**config.mk**
```make
export PLATFORM = ihp-sg13g2
export DESIGN_NAME = serial_subtractor_flat
export DESIGN_NICKNAME = d
export VERILOG_FILES = /design/src/rtl/serial_subtractor_if.sv /design/src/rtl/serial_subtractor.sv /design/src/flat_wrapper.sv
export SDC_FILE = /design/constraint.sdc
export NUM_CORES = 1
export LEC_CHECK = 0
export ABC_AREA = 1
export BUFFER_PORTS_ARGS = -buffer_cell sg13g2_buf_2
export CAP_MARGIN = 15
export CORE_AREA = 17 17 80 83
export DETAILED_ROUTE_END_ITERATION = 10
export DIE_AREA = 0 0 97 100
export HOLD_SLACK_MARGIN = 0.05
export PLACE_DENSITY = 0.76
export SKIP_LAST_GASP = 1
export SYNTH_ARGS = -nofsm -noshare
export SYNTH_HDL_FRONTEND = slang
export SYNTH_SLANG_ARGS = --single-unit
```
**constraint.sdc**
```tcl
create_clock -name clk -period 0.9 [get_ports clk]
set_input_delay 0.18 -clock clk [delete_from_list [all_inputs] [get_ports clk]]
set_output_delay 0.18 -clock clk [all_outputs]
set_load 0.005 [all_outputs]
```
**src/rtl/serial_subtractor_if.sv**
```systemverilog
// ============================================================================
//  Module   : serial_subtractor_if
//  Brief    : Operand/result handshake bundle for the bit-serial subtractor.
//  Revision : 1.0 - initial release
// ============================================================================
`default_nettype none

interface serial_subtractor_if #(
    parameter int DATA_WIDTH = 4
);
    logic [DATA_WIDTH-1:0] a;
    logic [DATA_WIDTH-1:0] b;
    logic                  bi;
    logic                  in_vld;
    logic                  in_rd;
    logic [DATA_WIDTH-1:0] d;
    logic                  bo;
    logic                  out_vld;
    logic                  out_rd;

    modport master (
        output a, b, bi, in_vld, out_rd,
        input  in_rd, d, bo, out_vld
    );

    modport slave (
        input  a, b, bi, in_vld, out_rd,
        output in_rd, d, bo, out_vld
    );
endinterface

`default_nettype wire

```
**src/rtl/serial_subtractor.sv**
```systemverilog
// ============================================================================
//  Module   : serial_subtractor
//  Brief    : Bit-serial ripple-borrow subtractor, d = a - b - bi, LSB first.
//  Revision : 1.0 - initial release
// ============================================================================
`default_nettype none

module serial_subtractor #(
    parameter int DATA_WIDTH = 4
) (
    input  logic                clk,
    input  logic                rst,
    serial_subtractor_if.slave  bus
);

    localparam int CNT_W = (DATA_WIDTH > 1) ? $clog2(DATA_WIDTH) : 1;
    localparam logic [CNT_W-1:0] LAST_CNT = CNT_W'(DATA_WIDTH - 1);

    typedef enum logic [1:0] {
        IDLE = 2'd0,
        RUN  = 2'd1,
        DONE = 2'd2
    } state_t;

    state_t                state;
    state_t                state_next;
    logic [CNT_W-1:0]      cnt;
    logic [DATA_WIDTH-1:0] a_sh;
    logic [DATA_WIDTH-1:0] b_sh;
    logic [DATA_WIDTH-1:0] res_sh;
    logic                  borrow;
    logic [DATA_WIDTH-1:0] d_reg;
    logic                  bo_reg;

    logic                  accept;
    logic                  release_out;
    logic                  last_bit;
    logic                  bit_a;
    logic                  bit_b;
    logic                  diff_bit;
    logic                  borrow_next;
    logic [DATA_WIDTH-1:0] res_next;
    logic                  in_rd_int;
    logic                  out_vld_int;

    // ------------------------------------------------------------------
    // Control FSM
    // ------------------------------------------------------------------
    always_ff @(posedge clk) begin
        if (rst) begin
            state <= IDLE;
        end else begin
            state <= state_next;
        end
    end

    always_comb begin
        state_next  = state;
        in_rd_int   = 1'b0;
        out_vld_int = 1'b0;
        accept      = 1'b0;
        release_out = 1'b0;
        last_bit    = (cnt == LAST_CNT);
        case (state)
            IDLE: begin
                in_rd_int = ~rst;
                accept    = bus.in_vld & ~rst;
                if (accept) begin
                    state_next = RUN;
                end
            end
            RUN: begin
                if (last_bit) begin
                    state_next = DONE;
                end
            end
            DONE: begin
                out_vld_int = 1'b1;
                release_out = bus.out_rd;
                if (release_out) begin
                    state_next = IDLE;
                end
            end
            default: begin
                state_next = IDLE;
            end
        endcase
    end

    // ------------------------------------------------------------------
    // Full-subtractor cell, iterated over the operand bits
    // ------------------------------------------------------------------
    always_comb begin
        bit_a       = a_sh[0];
        bit_b       = b_sh[0];
        diff_bit    = bit_a ^ bit_b ^ borrow;
        borrow_next = (~bit_a & bit_b) | (~(bit_a ^ bit_b) & borrow);
        // New difference bit enters at the MSB so the LSB lands at bit 0 last.
        res_next    = (res_sh >> 1) | (DATA_WIDTH'(diff_bit) << (DATA_WIDTH - 1));
    end

    always_ff @(posedge clk) begin
        if (rst) begin
            cnt    <= '0;
            a_sh   <= '0;
            b_sh   <= '0;
            res_sh <= '0;
            borrow <= 1'b0;
            d_reg  <= '0;
            bo_reg <= 1'b0;
        end else begin
            case (state)
                IDLE: begin
                    if (accept) begin
                        a_sh   <= bus.a;
                        b_sh   <= bus.b;
                        borrow <= bus.bi;
                        cnt    <= '0;
                    end
                end
                RUN: begin
                    a_sh   <= a_sh >> 1;
                    b_sh   <= b_sh >> 1;
                    res_sh <= res_next;
                    borrow <= borrow_next;
                    cnt    <= cnt + 1'b1;
                    // The published result only changes once the word is complete.
                    if (last_bit) begin
                        d_reg  <= res_next;
                        bo_reg <= borrow_next;
                    end
                end
                default: begin
                end
            endcase
        end
    end

    assign bus.in_rd   = in_rd_int;
    assign bus.out_vld = out_vld_int;
    assign bus.d       = d_reg;
    assign bus.bo      = bo_reg;

endmodule

`default_nettype wire
```
**src/flat_wrapper.sv**
```systemverilog
// flat-port wrapper written by rule: the top's interface ports become plain ports
module serial_subtractor_flat 
#(
    parameter int DATA_WIDTH = 4
)
  (clk, rst, bus_a, bus_b, bus_bi, bus_in_vld, bus_out_rd, bus_in_rd, bus_d, bus_bo, bus_out_vld);
  serial_subtractor_if #(.DATA_WIDTH(DATA_WIDTH)) bus_i ();
  input  logic clk;
  input  logic rst;
  input wire logic [$bits(bus_i.a)-1:0] bus_a;
  input wire logic [$bits(bus_i.b)-1:0] bus_b;
  input wire logic [$bits(bus_i.bi)-1:0] bus_bi;
  input wire logic [$bits(bus_i.in_vld)-1:0] bus_in_vld;
  input wire logic [$bits(bus_i.out_rd)-1:0] bus_out_rd;
  output wire logic [$bits(bus_i.in_rd)-1:0] bus_in_rd;
  output wire logic [$bits(bus_i.d)-1:0] bus_d;
  output wire logic [$bits(bus_i.bo)-1:0] bus_bo;
  output wire logic [$bits(bus_i.out_vld)-1:0] bus_out_vld;
  assign bus_i.a = bus_a;
  assign bus_i.b = bus_b;
  assign bus_i.bi = bus_bi;
  assign bus_i.in_vld = bus_in_vld;
  assign bus_i.out_rd = bus_out_rd;
  assign bus_in_rd = bus_i.in_rd;
  assign bus_d = bus_i.d;
  assign bus_bo = bus_i.bo;
  assign bus_out_vld = bus_i.out_vld;
  serial_subtractor #(.DATA_WIDTH(DATA_WIDTH)) u_core (.clk(clk), .rst(rst), .bus(bus_i));
endmodule
```
==> impl_metrics.prom, run 1 <==
# TYPE chip_impl_metric gauge
chip_impl_info{name="run_status",value="finished clean"} 1
chip_impl_metric{name="max-cap-violations",unit=""} 0
chip_impl_metric{name="antenna_violating_nets_post_route",unit=""} 0
chip_impl_metric{name="clkTransAtPathRegs",unit="ns"} 0.07
chip_impl_metric{name="number_of_global_route_vias_before_repair",unit=""} 880
chip_impl_metric{name="die-width",unit="um"} 97
chip_impl_info{name="clk_root_buffer_cell",value="sg13g2_buf_2"} 1
chip_impl_metric{name="clkLatencyLatePin",unit="ns"} 0.20
chip_impl_metric{name="remaining_drc_errors",unit=""} 0
chip_impl_metric{name="internal_power",unit="mW"} 1.56
chip_impl_metric{name="cts_htree_levels",unit=""} 2
chip_impl_info{name="synth_top_cells_by_count",value="sg13g2_a21oi_1 (27), sg13g2_dfrbpq_1 (21), sg13g2_o21ai_1 (16), sg13g2_nand2_1 (10), sg13g2_inv_1 (8)"} 1
chip_impl_metric{name="core_region_area",unit="mm^2"} 0.00377
chip_impl_metric{name="grt_max_degree",unit=""} 9
chip_impl_metric{name="max_freq",unit="MHz"} 1170
chip_impl_metric{name="p_leak",unit="nW"} 99.1
chip_impl_metric{name="gp_congestion",unit=""} 0.473
chip_impl_metric{name="dp.cells",unit=""} 160
chip_impl_metric{name="numPortBuffers",unit=""} 19
chip_impl_metric{name="die_height",unit="um"} 100
chip_impl_info{name="tritoncts",value="done"} 1
chip_impl_info{name="worst_hold_path_type",value="in -> reg"} 1
chip_impl_metric{name="final_min_period_over_clock_period",unit="%"} 95.2
chip_impl_metric{name="fillerInstances",unit=""} 215
chip_impl_info{name="yosysMostFrequentCell",value="sg13g2_a21oi_1"} 1
chip_impl_metric{name="mapped_area",unit="mm^2"} 0.00181
chip_impl_info{name="critical_path.startpoint_type",value="register"} 1
chip_impl_metric{name="final_hold_viol_count",unit=""} 0
chip_impl_metric{name="design.final.nets",unit=""} 183
chip_impl_info{name="dominantRegCellSynth",value="sg13g2_dfrbpq_1"} 1
chip_impl_metric{name="drt-vias-per-instance",unit=""} 5.12
chip_impl_info{name="area_leader_netlist",value="sg13g2_dfrbpq_1"} 1
chip_impl_metric{name="layout-drive-gt1-share",unit="%"} 21.6
chip_impl_metric{name="clockPowerShare",unit="%"} 16.9
chip_impl_metric{name="dieArea",unit="mm^2"} 0.00970
chip_impl_metric{name="largest_fanout_of_any_net_on_the_critical_path",unit=""} 8
chip_impl_metric{name="switchingPower",unit="mW"} 0.364
chip_impl_metric{name="drv_fanout",unit=""} 0
chip_impl_metric{name="area.growth.synth_to_final",unit="%"} 27.3
chip_impl_metric{name="grt_first_pass_wirelength",unit="mm"} 5.20
chip_impl_metric{name="route.vias.total",unit=""} 876
chip_impl_metric{name="max-vdd-ir-drop",unit="mV"} 5.86
chip_impl_metric{name="clk_path_buf_depth",unit=""} 2
chip_impl_metric{name="worst-slew-pin-transition",unit="ns"} 0.155
chip_impl_metric{name="routed_wirelength",unit="mm"} 3.15
chip_impl_metric{name="netlist_instances",unit=""} 111
chip_impl_metric{name="critPathArrivalTime",unit="ns"} 0.93
chip_impl_metric{name="start_util",unit="%"} 48.0
chip_impl_metric{name="wire_per_inst",unit="um"} 18.4
chip_impl_info{name="synth.area.top_cells",value="sg13g2_dfrbpq_1 (57%), sg13g2_a21oi_1 (14%), sg13g2_o21ai_1 (8.0%), sg13g2_nand2_1 (4.0%), sg13g2_nor2b_1 (3.0%)"} 1
chip_impl_metric{name="synth.yosys.seq_area_share",unit="%"} 56.8
chip_impl_metric{name="globalRouteOverflowTotal",unit=""} 0
chip_impl_metric{name="standard_cell_rows",unit=""} 16
chip_impl_metric{name="power_per_cell_area",unit="mW/mm^2"} 835
chip_impl_metric{name="postSynthRegisterBits",unit=""} 21
chip_impl_metric{name="cts_num_sinks",unit=""} 21
chip_impl_info{name="worst_setup_end_kind",value="register"} 1
chip_impl_metric{name="clock-skew-final",unit="ns"} 0.00681
chip_impl_metric{name="initial_antenna_violation_count",unit=""} 0
chip_impl_metric{name="syn-mean-instance-area",unit="um^2"} 16.3
chip_impl_metric{name="pre_cts_slack",unit="ns"} 0.0242
chip_impl_metric{name="seq_power_share",unit="%"} 71.3
chip_impl_metric{name="synth_cell_type_count",unit=""} 18
chip_impl_metric{name="finalSetupViolCount",unit=""} 0
chip_impl_info{name="criticalPathCategory",value="reg -> reg"} 1
chip_impl_metric{name="ys.warnings.count",unit=""} 1
chip_impl_metric{name="tap_cells",unit=""} 0
chip_impl_metric{name="final_critical_delay_including_setup_and_external_delays",unit="ns"} 0.857
chip_impl_metric{name="dp_hpwl",unit="mm"} 2.50
chip_impl_metric{name="synth_largest_type_area_fraction",unit="%"} 56.8
chip_impl_metric{name="post-route-worst-setup-slack",unit="ns"} 0.0429
chip_impl_metric{name="antenna_cells",unit=""} 0
chip_impl_metric{name="switch_share",unit="%"} 18.9
chip_impl_metric{name="pin_count",unit=""} 20
chip_impl_metric{name="layout.cells.non_filler",unit=""} 171
chip_impl_metric{name="cts_hold_buf",unit=""} 0
chip_impl_metric{name="max_slew_margin",unit="%"} 93.8
chip_impl_metric{name="number_of_buffers_created_by_cts",unit=""} 5
chip_impl_info{name="rsz0062_at_grt",value="yes"} 1
chip_impl_metric{name="pwr-share-comb",unit="%"} 11.7
chip_impl_metric{name="total_power",unit="mW"} 1.93
chip_impl_metric{name="required_arrival_time_at_the_worst_endpoint",unit="ns"} 0.97
chip_impl_metric{name="slew_viol_final",unit=""} 0
chip_impl_metric{name="track_usage",unit="%"} 5.07
chip_impl_metric{name="dr.pass1.iters",unit=""} 4
chip_impl_metric{name="drt-initial-drc-count",unit=""} 75
## final cells by class
type,count,area (um^2),share of cell area [%]
clock buffers,5,45.4,1.97
clock inverters,3,16.3,0.708
inverters,12,79.8,3.46
multi-input cells,74,657,28.5
flip-flops and latches,21,1030,44.7
tie cells,21,152,6.60
repair buffers,35,325,14.1
## worst paths after layout
kind	start	to	slack, ns	depth (start not counted)
setup / recovery	u_core.state[0]	u_core.bus.d[3]	0.04	7
hold reg to reg	u_core.cnt[1]	u_core.cnt[1]	0.30	2
hold / removal	bus_b[3]	u_core.b_sh[3]	0.16	3
setup reg to reg	u_core.state[0]	u_core.bus.d[3]	0.04	7
## through the flow
step	instance area (um^2)	hold slack, ns	setup TNS (ns)	util, %
finish	2310	0.155	0	61.2
global route	2310	0.139	-0.0909	61.2
CTS	2270	0.149	0	60.1
detailed placement	2200	0.278	0	58.4
global placement	2200	0.276	0	58.4
floorplan	1960	0.233	0	-
## power by group through the flow
stage	clock, mW	sequential (mW)	combinational, mW
after floorplan	0	1.39	0.151
after global placement	0	1.39	0.205
after detailed placement	0	1.40	0.212
after CTS	0.338	1.37	0.213
after global routing	0.378	1.38	0.258
final	0.326	1.37	0.226
## logic make-up (layout without fill, tap and decap cells)
logic type,Yosys count,after routing,synth area share (%)
AOI/OAI and AO/OA,44,44,22.3
other,1,21,0.400
and+or+nand+nor,29,29,13.1
xor gates and xnor gates,1,1,0.801
DFF,21,21,56.8
buffers and inverters,15,55,6.61
## worst max-delay path, stage by stage (launching register included)
cell and delay [ns]:
sg13g2_dfrbpq_2 0.22, sg13g2_inv_4 0.04, sg13g2_nor2_2 0.11, sg13g2_inv_4 0.04
sg13g2_nor2_2 0.09, sg13g2_buf_8 0.10, sg13g2_o21ai_1 0.06, sg13g2_a21oi_1 0.07
## layer usage
layer / routed length, um / track usage (%) / up-vias
Metal1: - / - / 483
Metal2: 1820 / 14.5 / 374
Metal3: 1220 / 6.95 / 17
Metal4: 102 / 0 / 2
Metal5: 7 / 0 / -
## layout by cell type (no fill, tap or decap)
cell type	instances
sg13g2_buf_8	2
sg13g2_nand2_1	10
sg13g2_dfrbpq_2	2
sg13g2_dfrbpq_1	19
sg13g2_o21ai_1	16
sg13g2_a21oi_1	27
sg13g2_nor2b_1	6
sg13g2_xnor2_1	1
sg13g2_buf_2	26
sg13g2_inv_1	11
sg13g2_nand3_1	2
sg13g2_nor2_2	2
sg13g2_inv_4	2
sg13g2_a21oi_2	1
sg13g2_nand2b_1	3
sg13g2_nor2_1	6
sg13g2_buf_1	12
sg13g2_tiehi	21
sg13g2_inv_2	2
## repair_timing
| action | CTS | global route |
|---|---|---|
| resized for setup | 1 | 4 |
| setup buffers | 0 | 3 |
| endpoints found under the setup margin | 1 | 13 |
| pin swaps | 0 | 1 |
(Power assumes the default switching activity.)
==> inputs of run 2 (changes only) <==
PLACE_DENSITY = 0.73   (was 0.76)
clock period = 1 ns   (was 0.9 ns; I/O delays follow)
==> impl_metrics.prom, run 2 (synthesis gave the netlist of run 1 again) <==
# TYPE chip_impl_metric gauge
chip_impl_metric{name="die-width",unit="um"} 97
chip_impl_metric{name="timing.hold.ws",unit="ns"} 0.149
chip_impl_metric{name="tap_cells",unit=""} 0
chip_impl_metric{name="setup_tns",unit="ns"} 0
chip_impl_metric{name="cts_htree_levels",unit=""} 2
chip_impl_metric{name="clock-skew-final",unit="ns"} 0.00938
chip_impl_metric{name="max_slew_margin",unit="%"} 93.0
chip_impl_metric{name="dieArea",unit="mm^2"} 0.00970
chip_impl_metric{name="cts_num_sinks",unit=""} 21
chip_impl_metric{name="max_freq",unit="MHz"} 1140
chip_impl_metric{name="area.growth.synth_to_final",unit="%"} 24.5
chip_impl_metric{name="required_arrival_time_at_the_worst_endpoint",unit="ns"} 1.09
chip_impl_metric{name="p_leak",unit="nW"} 106
chip_impl_metric{name="globalRouteOverflowTotal",unit=""} 0
chip_impl_metric{name="largest_fanout_of_any_net_on_the_critical_path",unit=""} 8
chip_impl_info{name="criticalPathCategory",value="reg -> reg"} 1
chip_impl_info{name="cells_along_the_critical_path",value="inv_4 > nor2_2 > buf_2 > buf_8 > nor2b_1 > a21oi_1 > a21oi_1"} 1
chip_impl_metric{name="antenna_violating_nets_post_route",unit=""} 0
chip_impl_metric{name="clkTransAtPathRegs",unit="ns"} 0.07
chip_impl_metric{name="max-cap-violations",unit=""} 0
chip_impl_info{name="most_used_cell_cp",value="sg13g2_a21oi_1"} 1
chip_impl_metric{name="route.layer.metal2.wl",unit="mm"} 1.77
chip_impl_metric{name="remaining_drc_errors",unit=""} 0
chip_impl_metric{name="route.vias.total",unit=""} 834
chip_impl_metric{name="initial_antenna_violation_count",unit=""} 0
chip_impl_info{name="tritoncts",value="done"} 1
chip_impl_metric{name="number_of_global_route_vias_before_repair",unit=""} 885
chip_impl_metric{name="routed_wirelength",unit="mm"} 3.05
chip_impl_metric{name="worst-slew-pin-transition",unit="ns"} 0.176
chip_impl_metric{name="max-vdd-ir-drop",unit="mV"} 5.40
chip_impl_metric{name="drt-initial-drc-count",unit=""} 34
chip_impl_metric{name="gp_congestion",unit=""} 0.471
chip_impl_metric{name="critPathArrivalTime",unit="ns"} 0.97
chip_impl_metric{name="clkLatencyLatePin",unit="ns"} 0.20
chip_impl_metric{name="slew_viol_final",unit=""} 0
chip_impl_metric{name="metal3_length",unit="mm"} 1.21
chip_impl_info{name="run_status",value="finished clean"} 1
chip_impl_metric{name="layout.cells.non_filler",unit=""} 164
chip_impl_info{name="rsz0062_at_grt",value="no"} 1
chip_impl_metric{name="drv_fanout",unit=""} 0
chip_impl_metric{name="total_power",unit="mW"} 1.72
chip_impl_metric{name="dp_hpwl",unit="mm"} 2.42
chip_impl_metric{name="pin_count",unit=""} 20
chip_impl_metric{name="dr.pass1.iters",unit=""} 4
chip_impl_metric{name="drt-vias-per-instance",unit=""} 5.09
chip_impl_metric{name="core_region_area",unit="mm^2"} 0.00377
chip_impl_metric{name="post-route-worst-setup-slack",unit="ns"} 0.121
chip_impl_metric{name="dp.cells",unit=""} 155
chip_impl_metric{name="standard_cell_rows",unit=""} 16
chip_impl_metric{name="clk_path_buf_depth",unit=""} 2
chip_impl_info{name="worst_hold_path_type",value="in -> reg"} 1
chip_impl_info{name="clk_root_buffer_cell",value="sg13g2_buf_2"} 1
chip_impl_metric{name="layout-drive-gt1-share",unit="%"} 22.6
chip_impl_metric{name="fillerInstances",unit=""} 208
chip_impl_metric{name="final_hold_viol_count",unit=""} 0
chip_impl_metric{name="number_of_buffers_created_by_cts",unit=""} 5
chip_impl_info{name="layout_common_cells",value="sg13g2_a21oi_1 (27), sg13g2_buf_2 (27), sg13g2_tiehi (21)"} 1
chip_impl_metric{name="slowest_delay",unit="ns"} 0.22
chip_impl_metric{name="design.final.nets",unit=""} 176
chip_impl_metric{name="grt_max_degree",unit=""} 9
chip_impl_metric{name="utilization",unit="%"} 59.8
chip_impl_metric{name="final_area",unit="mm^2"} 0.00226
chip_impl_metric{name="power_per_cell_area",unit="mW/mm^2"} 763
chip_impl_metric{name="antenna_cells",unit=""} 0
chip_impl_metric{name="die_height",unit="um"} 100
chip_impl_metric{name="metal4_length",unit="um"} 69
chip_impl_metric{name="wire_per_inst",unit="um"} 18.6
chip_impl_metric{name="final_min_period_over_clock_period",unit="%"} 87.9
chip_impl_metric{name="place_area",unit="mm^2"} 0.00217
chip_impl_metric{name="start_util",unit="%"} 48.0
chip_impl_metric{name="numPortBuffers",unit=""} 19
chip_impl_metric{name="finalSetupViolCount",unit=""} 0
chip_impl_info{name="worst_setup_end_kind",value="register"} 1
chip_impl_metric{name="final_critical_delay_including_setup_and_external_delays",unit="ns"} 0.879
chip_impl_metric{name="track_usage",unit="%"} 5.25
chip_impl_info{name="highest_layer",value="Metal4"} 1
chip_impl_metric{name="grt_first_pass_wirelength",unit="mm"} 5.16
chip_impl_metric{name="pre_cts_slack",unit="ns"} 0.00761
chip_impl_info{name="critical_path.startpoint_type",value="register"} 1
chip_impl_info{name="critical_path.slowest_cell",value="sg13g2_dfrbpq_2"} 1
==> run 2: area by class of cell <==
type | count | area (um^2) | area share (%)
sequential | 21 | 1030 | 45.7
multi-input combinational | 74 | 657 | 29.1
timing repair buffer | 28 | 276 | 12.2
tie | 21 | 152 | 6.75
inverter | 12 | 79.8 | 3.54
clock buffer | 5 | 45.4 | 2.01
clock inverter | 3 | 16.3 | 0.723
==> run 2: final timing paths <==
path	startpoint	cells past startpoint	slack (ns)	to
setup / recovery	u_core.state[0]	7	0.12	u_core.b_sh[2]
hold reg to reg	u_core.bus.d[2]	2	0.30	u_core.bus.d[2]
hold / removal	rst	2	0.15	u_core.b_sh[3]
setup reg to reg	u_core.state[0]	7	0.12	u_core.b_sh[2]
==> run 2: per-layer routing <==
metal | vias to the layer above | global-route usage [%]
Metal1 | 468 | -
Metal2 | 350 | 15.1
Metal3 | 16 | 7.14
Metal4 | 0 | 0
Metal5 | - | 0
==> run 2: power breakdown <==
part           total [mW]  internal (mW)  switching (mW)
combinational       0.195         0.0820           0.113
sequential           1.24           1.21          0.0283
clock               0.290          0.109           0.181
total                1.72           1.40           0.322
==> run 2: repair_timing <==
item	4_1_cts	5_1_grt
endpoints found under the setup margin	0	2
setup buffers	0	1
hold buffers	0	0
endpoints found under the hold margin	0	0
resized for setup	0	1
==> run 2: worst max-delay path, delay by kind of cell, from the launching register on <==
kind            cells  cell delay [ns]
buf+inv             3             0.26
simple gates        2             0.12
flops               1             0.22
compound gates      2             0.17
==> inputs of run 3 (changes only) <==
ABC_AREA = default   (was 1)
PLACE_DENSITY = 0.79   (was 0.73)
==> impl_metrics.prom, run 3 <==
# TYPE chip_impl_metric gauge
chip_impl_info{name="run_status",value="finished clean"} 1
chip_impl_metric{name="gp_congestion",unit=""} 0.471
chip_impl_metric{name="cp.buffers_inverters",unit=""} 1
chip_impl_metric{name="pin_count",unit=""} 20
chip_impl_info{name="clk_root_buffer_cell",value="sg13g2_buf_2"} 1
chip_impl_metric{name="postSynthRegisterBits",unit=""} 21
chip_impl_metric{name="drv_fanout",unit=""} 0
chip_impl_metric{name="clkLatencyLatePin",unit="ns"} 0.19
chip_impl_metric{name="seq_power_share",unit="%"} 72.5
chip_impl_metric{name="routed_wirelength",unit="mm"} 3.26
chip_impl_metric{name="standard_cell_rows",unit=""} 16
chip_impl_info{name="crit_family",value="multiplexers"} 1
chip_impl_metric{name="pwr-share-comb",unit="%"} 10.2
chip_impl_info{name="cells_along_the_critical_path",value="nand2b_2 > buf_4 > mux2_2 > mux2_1 > nor2b_1"} 1
chip_impl_metric{name="utilization",unit="%"} 63.4
chip_impl_metric{name="ys.warnings.count",unit=""} 1
chip_impl_metric{name="start_util",unit="%"} 53.7
chip_impl_info{name="critical_path.slowest_cell",value="sg13g2_dfrbpq_1"} 1
chip_impl_metric{name="place_area",unit="mm^2"} 0.00230
chip_impl_metric{name="initial_antenna_violation_count",unit=""} 0
chip_impl_metric{name="cts_num_sinks",unit=""} 21
chip_impl_metric{name="netlist_instances",unit=""} 114
chip_impl_metric{name="numPortBuffers",unit=""} 19
chip_impl_info{name="critical_path.startpoint_type",value="register"} 1
chip_impl_metric{name="dieArea",unit="mm^2"} 0.00970
chip_impl_info{name="worst_hold_path_type",value="in -> reg"} 1
chip_impl_metric{name="final_area",unit="mm^2"} 0.00239
chip_impl_metric{name="max_slew_margin",unit="%"} 94.8
chip_impl_metric{name="power_per_cell_area",unit="mW/mm^2"} 689
chip_impl_metric{name="synth_largest_type_area_fraction",unit="%"} 50.8
chip_impl_metric{name="final_min_period_over_clock_period",unit="%"} 94.6
chip_impl_metric{name="finalSetupViolCount",unit=""} 0
chip_impl_metric{name="dp_hpwl",unit="mm"} 2.63
chip_impl_metric{name="slew_viol_final",unit=""} 0
chip_impl_metric{name="max-cap-violations",unit=""} 0
chip_impl_metric{name="slowest_delay",unit="ns"} 0.24
chip_impl_metric{name="critical_path_cell_count",unit=""} 5
chip_impl_metric{name="final_hold_viol_count",unit=""} 0
chip_impl_info{name="yosysMostFrequentCell",value="sg13g2_dfrbpq_1"} 1
chip_impl_metric{name="min_path_cells",unit=""} 3
chip_impl_metric{name="drt-vias-per-instance",unit=""} 5.08
chip_impl_metric{name="fillerInstances",unit=""} 210
chip_impl_info{name="layout.cells.most_common",value="sg13g2_buf_2"} 1
chip_impl_metric{name="synth_compound_gate_area_share",unit="%"} 8.69
chip_impl_metric{name="mapped_area",unit="mm^2"} 0.00202
chip_impl_metric{name="syn-mean-instance-area",unit="um^2"} 17.8
chip_impl_metric{name="grt_max_degree",unit=""} 9
chip_impl_metric{name="worst-slew-pin-transition",unit="ns"} 0.131
chip_impl_metric{name="switch_share",unit="%"} 16.5
chip_impl_metric{name="rr_worst_depth",unit=""} 5
chip_impl_info{name="worst_setup_end_kind",value="register"} 1
chip_impl_metric{name="critPathArrivalTime",unit="ns"} 1.03
chip_impl_metric{name="p_leak",unit="nW"} 94.0
chip_impl_info{name="dominantRegCellSynth",value="sg13g2_dfrbpq_1"} 1
chip_impl_metric{name="cts_htree_levels",unit=""} 2
chip_impl_info{name="rsz0062_at_grt",value="yes"} 1
chip_impl_metric{name="max-vdd-ir-drop",unit="mV"} 6.50
chip_impl_metric{name="cts_hold_buf",unit=""} 0
chip_impl_metric{name="number_of_global_route_vias_before_repair",unit=""} 892
chip_impl_metric{name="die-width",unit="um"} 97
chip_impl_metric{name="grt_first_pass_wirelength",unit="mm"} 5.32
chip_impl_metric{name="wire_per_inst",unit="um"} 19.5
chip_impl_metric{name="final_critical_delay_including_setup_and_external_delays",unit="ns"} 0.946
chip_impl_info{name="synth.area.top_cells",value="sg13g2_dfrbpq_1 (51%), sg13g2_mux2_1 (9.9%), sg13g2_nand2_1 (6.1%), sg13g2_a21oi_1 (4.9%), sg13g2_nor2b_1 (4.9%)"} 1
chip_impl_info{name="largest_family_of_logic_cells_by_synthesized_area",value="simple AND/OR/NAND/NOR gates"} 1
chip_impl_metric{name="clock-skew-final",unit="ns"} 0.00308
chip_impl_metric{name="max_freq",unit="MHz"} 1060
chip_impl_metric{name="number_of_buffers_created_by_cts",unit=""} 5
chip_impl_metric{name="tap_cells",unit=""} 0
chip_impl_metric{name="clkTransAtPathRegs",unit="ns"} 0.06
chip_impl_info{name="criticalPathCategory",value="reg -> reg"} 1
chip_impl_metric{name="synth_simple_gate_area_share",unit="%"} 20.9
chip_impl_metric{name="remaining_drc_errors",unit=""} 0
chip_impl_info{name="area_leader_netlist",value="sg13g2_dfrbpq_1"} 1
chip_impl_metric{name="track_usage",unit="%"} 5.34
chip_impl_metric{name="area.growth.synth_to_final",unit="%"} 18.1
chip_impl_metric{name="internal_power",unit="mW"} 1.38
chip_impl_metric{name="design.final.nets",unit=""} 179
chip_impl_metric{name="antenna_cells",unit=""} 0
chip_impl_metric{name="synth_cell_type_count",unit=""} 25
chip_impl_metric{name="synth.yosys.seq_area_share",unit="%"} 50.8
chip_impl_metric{name="layout-drive-gt1-share",unit="%"} 20.4
chip_impl_metric{name="antenna_violating_nets_post_route",unit=""} 0
chip_impl_metric{name="route.vias.total",unit=""} 849
chip_impl_info{name="synth_top_cells_by_count",value="sg13g2_dfrbpq_1 (21), sg13g2_nand2_1 (17), sg13g2_a21oi_1 (11), sg13g2_mux2_1 (11), sg13g2_nor2b_1 (11)"} 1
chip_impl_metric{name="switchingPower",unit="mW"} 0.271
chip_impl_metric{name="clockPowerShare",unit="%"} 17.3
chip_impl_metric{name="dr.pass1.iters",unit=""} 4
chip_impl_metric{name="synth.mux.area_fraction",unit="%"} 10.8
chip_impl_metric{name="core_region_area",unit="mm^2"} 0.00377
chip_impl_metric{name="post_synth_xor_area_fraction",unit="%"} 1.43
chip_impl_metric{name="globalRouteOverflowTotal",unit=""} 0
chip_impl_metric{name="required_arrival_time_at_the_worst_endpoint",unit="ns"} 1.09
chip_impl_metric{name="largest_fanout_of_any_net_on_the_critical_path",unit=""} 5
chip_impl_metric{name="clk_path_buf_depth",unit=""} 2
chip_impl_info{name="tritoncts",value="done"} 1
chip_impl_metric{name="die_height",unit="um"} 100
chip_impl_info{name="layout_common_cells",value="sg13g2_buf_2 (29), sg13g2_tiehi (21), sg13g2_dfrbpq_1 (20)"} 1
chip_impl_metric{name="drt-initial-drc-count",unit=""} 31
-- run 3: cell types whose count changed in the layout (fill, tap and decap cells not counted), sizes merged, moves of 2 or more --
cell / previous run / this run
a21oi: 28 / 11
mux2: 0 / 12
o21ai: 16 / 6
inv: 15 / 6
nand2: 10 / 17
nor2b: 6 / 12
buf: 33 / 37
nor3: 0 / 3
a22oi: 0 / 2
and3: 0 / 2
-- run 3: worst min-delay path, cell delays in order --
cell and delay [ns]:
sg13g2_buf_2 0.05, sg13g2_nand2b_1 0.06, sg13g2_a21oi_1 0.05
-- run 3: layout make-up --
cell class / instances / area (um^2) / share of cell area, %
Tie cell: 21 / 152 / 6.37
Multi-Input combinational cell: 82 / 847 / 35.4
Sequential cell: 21 / 1030 / 43.1
Clock inverter: 3 / 16.3 / 0.683
Clock buffer: 5 / 45.4 / 1.90
Timing Repair Buffer: 32 / 283 / 11.8
Inverter: 3 / 16.3 / 0.683
-- run 3: kinds of logic after synthesis --
group                     after synthesis
and+or+nand+nor                        49
DFF                                    21
AOI/OAI and AO/OA                      19
muxes                                  12
buffers and inverters                  10
xor gates and xnor gates                2
other                                   1
-- run 3: routing by layer --
layer / routed length [um] / vias up / share of wire, % / GRT usage, %
Metal5: 0 / - / 0 / 0
Metal4: 100 / 0 / 3.1 / 0.266
Metal3: 1180 / 14 / 36 / 7.14
Metal2: 1980 / 355 / 61 / 15.2
Metal1: - / 480 / - / -
-- run 3: power by group through the flow --
stage               combinational [mW]  clock [mW]  sequential (mW)
floorplan                        0.131           0             1.21
global placement                 0.154           0             1.21
detailed placement               0.161           0             1.21
CTS                              0.162       0.295             1.19
global route                     0.184       0.334             1.19
finish                           0.168       0.285             1.19
-- run 3: timing repair --
action,CTS,global route
endpoints found under the hold margin,0,0
endpoints found under the setup margin,2,4
setup buffers,0,2
gates cloned,0,0
resized for setup,1,1
-- run 3: stage by stage --
stage | setup WS, ns | setup TNS, ns | total power, mW | hold slack, ns | cells
after CTS | 0.0183 | 0 | 1.65 | 0.196 | 165
after global placement | 0.0594 | 0 | 1.37 | 0.284 | 157
final | 0.0535 | 0 | 1.65 | 0.201 | 167
after detailed placement | 0.0269 | 0 | 1.37 | 0.291 | 157
after global routing | -0.0380 | -0.0641 | 1.71 | 0.178 | 167
after floorplan | 0.0913 | 0 | 1.34 | 0.273 | 134
-- run 3: worst paths after layout --
| kind | startpoint | endpoint | slack, ns |
|---|---|---|---|
| worst min register to register | u_core.bus.d[3] | u_core.bus.d[3] | 0.31 |
| worst max register to register | u_core.state[1] | u_core.a_sh[0] | 0.05 |
| worst min-delay path | bus_out_rd | u_core.state[1] | 0.20 |
| worst max-delay path | u_core.state[1] | u_core.a_sh[0] | 0.05 |
